--- src/rtl/fifo_arb_pkg.sv ---
// fifo_arb_pkg: shared state type and default parameters for the FIFO write arbiter
package fifo_arb_pkg;
    typedef enum logic {IDLE, BURST} state_t;
    localparam int NUM_REQ_DEF   = 4;
    localparam int DATA_W_DEF    = 8;
    localparam int MAX_BURST_DEF = 4;
endpackage

--- src/rtl/rr_pick.sv ---
// rr_pick: first set request at or after ptr, wrapping past N-1 to 0
module rr_pick #(
    parameter int N = 4,
    parameter int W = $clog2(N)
) (
    input  logic [N-1:0] req,
    input  logic [W-1:0] ptr,
    output logic         found,
    output logic [W-1:0] idx
);
    logic [W-1:0] j;
    // descending scan so the nearest candidate to ptr is assigned last
    always_comb begin
        found = 1'b0;
        idx   = '0;
        j     = '0;
        for (int i = N - 1; i >= 0; i--) begin
            j = W'((int'(ptr) + i) % N);
            if (req[j]) begin
                found = 1'b1;
                idx   = j;
            end
        end
    end
endmodule

--- src/rtl/fifo_wr_arbiter.sv ---
// fifo_wr_arbiter: round-robin burst arbiter steering requester beats into one FIFO write port
module fifo_wr_arbiter
    import fifo_arb_pkg::*;
#(
    parameter int NUM_REQ   = NUM_REQ_DEF,
    parameter int DATA_W    = DATA_W_DEF,
    parameter int MAX_BURST = MAX_BURST_DEF
) (
    input  logic                             clk,
    input  logic                             rst,
    input  logic [NUM_REQ-1:0]               req_valid,
    input  logic [NUM_REQ-1:0][DATA_W-1:0]   req_data,
    output logic [NUM_REQ-1:0]               req_ready,
    input  logic                             fifo_full,
    output logic                             fifo_write_en,
    output logic [DATA_W-1:0]                fifo_write_data,
    output logic                             grant_valid,
    output logic [$clog2(NUM_REQ)-1:0]       grant_id
);
    localparam int ID_W  = $clog2(NUM_REQ);
    localparam int CNT_W = $clog2(MAX_BURST + 1);

    state_t            state, state_nx;
    logic [ID_W-1:0]   owner, owner_nx, rr_ptr, rr_ptr_nx, pick_idx, owner_inc;
    logic [CNT_W-1:0]  beat_cnt, beat_cnt_nx;
    logic              pick_found, in_burst;

    rr_pick #(.N(NUM_REQ), .W(ID_W)) u_pick (
        .req   (req_valid),
        .ptr   (rr_ptr),
        .found (pick_found),
        .idx   (pick_idx)
    );

    assign in_burst        = state == BURST;
    assign owner_inc       = (owner == ID_W'(NUM_REQ - 1)) ? '0 : owner + ID_W'(1);
    assign req_ready       = (in_burst && !fifo_full) ? NUM_REQ'(1) << owner : '0;
    assign fifo_write_en   = req_valid[owner] & req_ready[owner];
    assign fifo_write_data = req_data[owner];
    assign grant_valid     = in_burst;
    assign grant_id        = in_burst ? owner : '0;

    always_ff @(posedge clk or posedge rst) begin
        if (rst) begin
            state    <= IDLE;
            owner    <= '0;
            rr_ptr   <= '0;
            beat_cnt <= '0;
        end else begin
            state    <= state_nx;
            owner    <= owner_nx;
            rr_ptr   <= rr_ptr_nx;
            beat_cnt <= beat_cnt_nx;
        end
    end

    // a burst ends on its MAX_BURST-th beat or as soon as the owner goes idle
    always_comb begin
        state_nx    = state;
        owner_nx    = owner;
        rr_ptr_nx   = rr_ptr;
        beat_cnt_nx = beat_cnt;
        if (!in_burst) begin
            if (!fifo_full && pick_found) begin
                state_nx    = BURST;
                owner_nx    = pick_idx;
                beat_cnt_nx = '0;
            end
        end else begin
            beat_cnt_nx = beat_cnt + CNT_W'(fifo_write_en);
            if (!req_valid[owner] || beat_cnt_nx == CNT_W'(MAX_BURST)) begin
                state_nx  = IDLE;
                rr_ptr_nx = owner_inc;
            end
        end
    end
endmodule

--- config.mk ---
export PLATFORM = asap7
export DESIGN_NAME = fifo_wr_arbiter
export DESIGN_NICKNAME = d
export VERILOG_FILES = /design/src/rtl/fifo_arb_pkg.sv /design/src/rtl/rr_pick.sv /design/src/rtl/fifo_wr_arbiter.sv
export SDC_FILE = /design/constraint.sdc
export NUM_CORES = 1
export LEC_CHECK = 0
export BUFFER_PORTS_ARGS = -buffer_cell BUFx4_ASAP7_75t_R
export CORE_UTILIZATION = 51
export CORNER = TC
export DETAILED_ROUTE_END_ITERATION = 10
export PLACE_DENSITY = 0.92
export RECOVER_POWER = 100
export SETUP_SLACK_MARGIN = 40.0
export SLEW_MARGIN = 20
export SYNTH_ARGS = -nofsm -noshare
export SYNTH_HDL_FRONTEND = slang
export SYNTH_SLANG_ARGS = --single-unit
--- constraint.sdc ---
# times in ps, capacitances in fF
create_clock -name clk -period 355 [get_ports clk]
set_input_delay 0 -clock clk [delete_from_list [all_inputs] [get_ports clk]]
set_output_delay 0 -clock clk [all_outputs]
set_load 2 [all_outputs]
==> results of run 1 <==
==> Yosys cell counts <==
master,instances
BUFx2,4
INVx2,1
OR2x2,8
DFFASRHQNx1,8
OR4x1,6
INVx3,1
AO221x1,1
NOR2x1,7
OAI21x1,1
XOR2x2,1
OA211x2,4
NAND2x1,6
INVx1,12
BUFx3,2
AND4x1,3
AND3x1,5
OR3x1,5
OAI22x1,1
OA21x2,11
AND2x2,17
XNOR2x2,1
OR3x2,1
BUFx4f,1
AO211x2,1
AO21x2,1
AO21x1,24
TIEHIx1,1
==> report_power, final <==
part / leakage (nW) / switching (mW) / internal (mW)
registers: 1.39 / 0.0202 / 0.0433
clock network: 0.205 / 0.00886 / 0.00863
logic: 16.2 / 0.116 / 0.160
total: 17.8 / 0.145 / 0.212
==> worst reg2reg max path, delay by kind of cell, from the launching register on <==
kind,cells,stage delay [ps]
AOI/OAI and AO/OA,2,83
and+or+nand+nor,2,64
buffers and inverters,1,46
DFF,1,83
==> state kept, by name, summed over array words and instances, names as in the netlist <==
signal and flops:
beat_cnt 3, grant_valid 1, owner 2, rr_ptr 2
==> cell type report <==
type,instances,share of cell area
Tap cell,38,0.05231
Multi-Input combinational cell,104,0.4708
Inverter,14,0.02891
Tie cell,8,0.01652
Timing Repair Buffer,59,0.2780
Clock buffer,3,0.01032
Sequential cell,8,0.1432
==> per-layer routing <==
layer,global-route usage,vias up,routed length (um)
M6,0,0,0
M5,0.02658,0,18
M2,0.1905,726,134
M1,-,577,-
M4,0.01950,31,38
M7,0,-,0
M3,0.1862,115,171
==> kinds of logic after synthesis <==
group,after synthesis
AOI/OAI and AO/OA,44
xor gates and xnor gates,2
buffers and inverters,21
DFF,8
other,1
and+or+nand+nor,58
==> how the worst max path moves through the flow <==
stage          startpoint                  to  slack (ps)
2_1_floorplan    owner[0]         beat_cnt[2]         103
3_3_place_gp     owner[0]         beat_cnt[1]          88
3_5_place_dp     owner[1]  fifo_write_data[7]          85
4_1_cts          owner[1]  fifo_write_data[4]          42
5_1_grt          owner[1]  fifo_write_data[7]          29
6_report         owner[0]       fifo_write_en          43
==> cells in the final DEF (no fill, tap or decap), drive strengths merged <==
cell type  Yosys  final
BUF            7     62
AO221          1      1
OR3            6      6
AND3           5      5
AND2          17     17
NOR2           7      7
DFFASRHQN      8      8
XNOR2          1      1
OR2            8      8
AND4           3      3
NAND2          6      6
OAI22          1      1
INV           14     14
AO211          1      1
XOR2           1      1
AO21          25     25
OA21          11     11
OAI21          1      1
OA211          4      4
OR4            6      6
TIEHI          1      8
==> per-stage QoR <==
step                area, um^2  power (mW)  hold slack (ps)  instances  setup slack [ps]
floorplan                14.59      0.2710           -4.416        141             102.8
global placement         20.89      0.3414            24.37        229             88.20
detailed placement       20.89      0.3443            24.84        229             84.92
CTS                      21.26      0.3626            15.71        234             41.71
global route             21.18      0.3720            15.89        234             29.47
finish                   21.18      0.3574            15.66        234             42.73
==> what timing repair did <==
item | in CTS | in global routing
gates resized for setup | 0 | 1
setup endpoints to repair | 0 | 8
hold endpoints to repair | 8 | 0
hold buffers | 2 | 0
==> metrics.md, run 1 <==
| Metric | Value |
|---|---|
| Global-route wire length before repair | 602 um |
| Postcts setup bufs | 0 |
| Synth Register Bits | 8 |
| TritonCTS buffer count | 3 |
| Stages on the worst setup path | 5 |
| Drc violations | 0 |
| Top cell type by total area after synthesis | DFFASRHQNx1 |
| Setup violators final | 0 |
| Tmin final | 312.3 ps |
| Crit Path Max Fanout | 10 |
| Sum Neg Setup Slack | 0 ps |
| Final wirelength | 362 um |
| Post-DP HPWL | 303.2 um |
| Ranking of synthesized cells by area | DFFASRHQNx1 21%, AO21x1 15%, AND2x2 10% |
| TritonCTS clock tree | built |
| Worst setup SP type | register |
| Critical-path cell list | INVx1 -> OA211x2 -> OR3x2 -> NOR2x1 -> BUFx4 |
| DR WL/cell | 1.547 um |
| Fraction of layout cells with a size suffix above 1 | 0.5459 |
| Cells after Synth | 134 |
| Placer Congestion | 0.4928 |
| Mean Syn Cell Area | 0.1066 um^2 |
| Buffer and inverter count on the worst path | 2 |
| Final hold violations | 0 |
| Critical Path AT | 312 ps |
| Post-synthesis adder-cell area fraction | 0 |
| Post-synthesis compound-gate area fraction | 0.3102 |
| Critical path's slowest cell | DFFASRHQNx1 |
| Root Driver | BUFx2 |
| Kind of critical path | reg -> out |
| Tot GR Track Use | 0.08724 |
| MaxCap Viol Count | 0 |
| PortBufs | 54 |
| Routed via count | 1449 |
| Worst R2R End | rr_ptr[0] |
| Synth top area share | 0.2122 |
| Num ports | 55 |
| Fmax | 3202 MHz |
| Die width | 7.293 um |
| Crit Reg-Reg Startpoint | owner[0] |
| P&R area growth vs syn | 48.27% |
| Unique cell type count in the Yosys netlist | 27 |
| XOR/XNOR share of the synthesized area | 0.02245 |
| Core ar. | 26.87 um^2 |
| Worst reg2reg path depth | 5 |
| Slew at the pin with the worst max-slew slack | 112.2 ps |
| PwrDens | 16870 nW/um^2 |
| Sequential cell area | 3.033 um^2 |
| # diodes | 0 |
| Vias in the first global route | 1394 |
| Reg-to-reg slack, setup | 60 ps |
| Max-slew violation count | 0 |
| Sink Count | 8 |
| Rel. slew slack | 0.6495 |
| Die Height | 7.293 um |
| Total gr overflow | 0 |
| CTS Buffer Depth | 2 |
| Final Net Count | 237 |
| WP data required | 355 ps |
| Via density | 6.192 |
| Worst min-delay path category | in -> async |
| # rows | 19 |
| Multi-input logic area | 9.973 um^2 |
| First-pass DRT Iterations | 2 |
| Pleak | 17.81 nW |
| ANT nets after route | 0 |
| DR iter-0 viols | 42 |
| Cell area after synthesis | 14.29 um^2 |
| VDD IR max | 0.009051 V |
| Layout fillers | 144 |
| Skew-Pair Late Insertion Delay | 38 ps |
| Final Util | 0.7884 |
| Clock Skew | 2.203 ps |
| Largest family of logic cells by synthesized area | simple AND/OR/NAND/NOR gates |
| Final Cycle Share | 0.8796 |
| Critical path's largest stage delay | 83 ps |
| Simple-gate area share of the yosys netlist | 0.3653 |
| CP delay by family, top | flip-flops |
| Run status | finished clean |
| Largest net degree at the start of global routing | 18 |
| CTS H-tree lvls | 1 |
| Clk slew on worst S/H paths | 16 ps |
| Starting Density | 0.5317 |
| Yosys Warn Count | 1 |
| Worst setup EP type | output port |
| Seq/Total Area, Yosys | 0.2122 |
| DIE AREA | 53.19 um^2 |
| RSZ-0062 raised after global routing | false |
(Power assumes the default switching activity.)
==> run 2: changes to the inputs <==
ABC_CLOCK_PERIOD_IN_PS = 270   (was not set)
CORE_UTILIZATION = 43   (was 51)
PLACE_DENSITY = 0.84   (was 0.92)
clock period = 270 ps   (was 355 ps; I/O delays follow)
==> metrics.md, run 2 (synthesized netlist as in run 1, its figures left out) <==
| Metric | Value |
|---|---|
| Run status | finished clean |
| GR M2 Demand/Resource | 0.1752 (-0.01532) |
| Final hold violations | 0 (unchanged) |
| Num ports | 55 (unchanged) |
| Final Cycle Share | 0.9583 |
| Clock network fraction of total power | 0.045 (-0.004) |
| DR WL/cell | 1.573 um (+1.7%) |
| Routed via count | 1431 (-1.2%) |
| DIE AREA | 60.28 um^2 (+13%) |
| Largest registers | beat_cnt (3), owner (2), rr_ptr (2) |
| Worst setup SP type | register |
| Critical path's largest stage delay | 64 ps (-19 ps) |
| # diodes | 0 (unchanged) |
| Hold WS | 16.83 ps (+1.169 ps) |
| Crit Path Max Fanout | 5 (-5) |
| Critical Path AT | 259 ps (-54 ps) |
| Sum Neg Setup Slack | 0 ps (unchanged) |
| Global routing's busiest layer | M2 |
| Commonest non-fill, non-tap cell in the layout | BUFx4 |
| Layout fillers | 189 (+31%) |
| Tmin final | 258.7 ps |
| Sw frac | 0.3970 (-0.009974) |
| Total gr overflow | 0 (unchanged) |
| Clock Skew | 1.747 ps (-0.4559 ps) |
| Final Net Count | 247 (+4.2%) |
| Final wirelength | 390 um (+7.7%) |
| TritonCTS buffer count | 3 (unchanged) |
| P&R area growth vs syn | 56.43% |
| Clk slew on worst S/H paths | 16 ps (about the same) |
| Biggest register | beat_cnt |
| Int Pwr | 310.8 uW (+47%) |
| WP data required | 270 ps (-85 ps) |
| Placed instance count | 237 (+3.5%) |
| Setup violators final | 0 (unchanged) |
| VDD IR max | 0.01389 V (+53%) |
| # rows | 21 (+2) |
| Kind of critical path | reg -> out |
| Sequential cell area | 3.033 um^2 (unchanged) |
| PortBufs | 54 (unchanged) |
| Vias in the first global route | 1447 (+3.8%) |
| Via density | 5.770 (-6.8%) |
| Die width | 7.764 um (+6.5%) |
| Rel. slew slack | 0.7758 (+0.1263) |
| Critical-path cell list | BUFx3 -> NAND2x1 -> OA211x2 -> OR3x2 -> NOR2x1 -> BUFx4f |
| Post-DP HPWL | 318.7 um (+5.1%) |
| ANT nets after route | 0 (unchanged) |
| Critical path's slowest cell | DFFASRHQNx1 |
| Layout Cells excl Fill | 248 (+6.0%) |
| First-pass DRT Iterations | 4 (+2) |
| Sequential power share | 0.142 (-0.036) |
| Worst setup EP type | output port |
| TritonCTS clock tree | built |
| DR iter-0 viols | 12 (-71%) |
| Fraction of layout cells with a size suffix above 1 | 0.5777 (+0.03175) |
| CTS Buffer Depth | 2 (unchanged) |
| Fmax | 3865 MHz |
| Die Height | 7.764 um (+6.5%) |
| Root Driver | BUFx2 |
| Tot GR Track Use | 0.08187 (-0.005370) |
| Global-route wire length before repair | 629 um (+4.5%) |
| Pleak | 19.17 nW (+7.7%) |
| Most frequent cells in the layout | 53 x BUFx4, 24 x AO21x1, 17 x AND2x2 |
| Global routing M3 resource utilization | 0.1713 (-0.01485) |
| Max reg flops | 3 (unchanged) |
| Final Util | 0.6887 (-0.09971) |
| Skew-Pair Late Insertion Delay | 37 ps (about the same) |
| Multi-input logic area | 9.973 um^2 (unchanged) |
| Sink Count | 8 (unchanged) |
| Max-slew violation count | 0 (unchanged) |
| Worst min-delay path category | in -> async |
| Core ar. | 32.46 um^2 (+21%) |
| RSZ-0062 raised after global routing | true |
| Placer Congestion | 0.5070 (+2.9%) |
| Drc violations | 0 (unchanged) |
| Power share of the combinational group | 0.813 (+0.040) |
| MaxCap Viol Count | 0 (unchanged) |
| Sw power | 204.6 uW (+41%) |
| M4 usage | 0.02521 (+0.005714) |
| CTS H-tree lvls | 1 (unchanged) |
| Slew at the pin with the worst max-slew slack | 71.74 ps (-40.41 ps) |
| Starting Density | 0.4402 (-0.09149) |
| PwrDens | 23060 nW/um^2 (+37%) |
| Largest net degree at the start of global routing | 21 (+3) |
[run 2: layout make-up]
class,instances,area share
multi-input cells,104,0.4462
repair buffers,69,0.3085
flip-flops and latches,8,0.1357
well taps,42,0.05479
inverters,14,0.02935
tie cells,8,0.01566
clock buffers,3,0.009785
[run 2: stage by stage]
step                instance area, um^2  power [mW]  setup WS (ps)
finish                            22.35      0.5154          11.25
global route                      22.35      0.5351          2.422
CTS                               22.05      0.5044          11.13
detailed placement                21.36      0.4663          19.06
global placement                  21.36      0.4611          24.17
floorplan                         14.59      0.3563          21.24
[run 2: power groups by stage]
stage | clock network [mW] | logic, mW | registers [mW]
after floorplan | 0 | 0.282 | 0.0739
after detailed placement | 0 | 0.387 | 0.0791
after global routing | 0.0244 | 0.436 | 0.0752
final | 0.0231 | 0.419 | 0.0734
after global placement | 0 | 0.383 | 0.0783
after CTS | 0.0230 | 0.407 | 0.0739
[run 2: critical path, delay by kind of cell, from the launching register on]
| kind | cells | cell delay [ps] |
|---|---|---|
| AO/OA/AOI/OAI | 1 | 39 |
| buffers and inverters | 2 | 50 |
| flip-flops | 1 | 64 |
| AND/OR/NAND/NOR | 3 | 67 |
[run 2: metal layers]
metal  up-vias  wire, um
M5           0        17
M7           -         0
M4          19        55
M2         711       133
M6           0         0
M3         104       184
M1         597         -
[run 2: repair_timing]
| action | 4_1_cts | 5_1_grt |
|---|---|---|
| endpoints found under the hold margin | 8 | 3 |
| hold buffers | 1 | 1 |
| gates cloned | 0 | 1 |
| setup buffers | 4 | 1 |
| gates resized for setup | 2 | 7 |
| setup endpoints to repair | 18 | 17 |
| pin swaps | 3 | 6 |
[run 2: path summary, 6_finish.rpt]
kind                               from             to  slack, ps  cells after the start
max                            owner[1]  fifo_write_en         11                      6
min                                 rst    beat_cnt[1]         17                      4
max reg2reg                    owner[1]    beat_cnt[2]         15                      7
min reg2reg                 beat_cnt[1]    beat_cnt[1]         72                      1
max in group asynchronous           rst       owner[1]        234                      4
min in group clk           req_valid[1]       owner[1]         20                      4
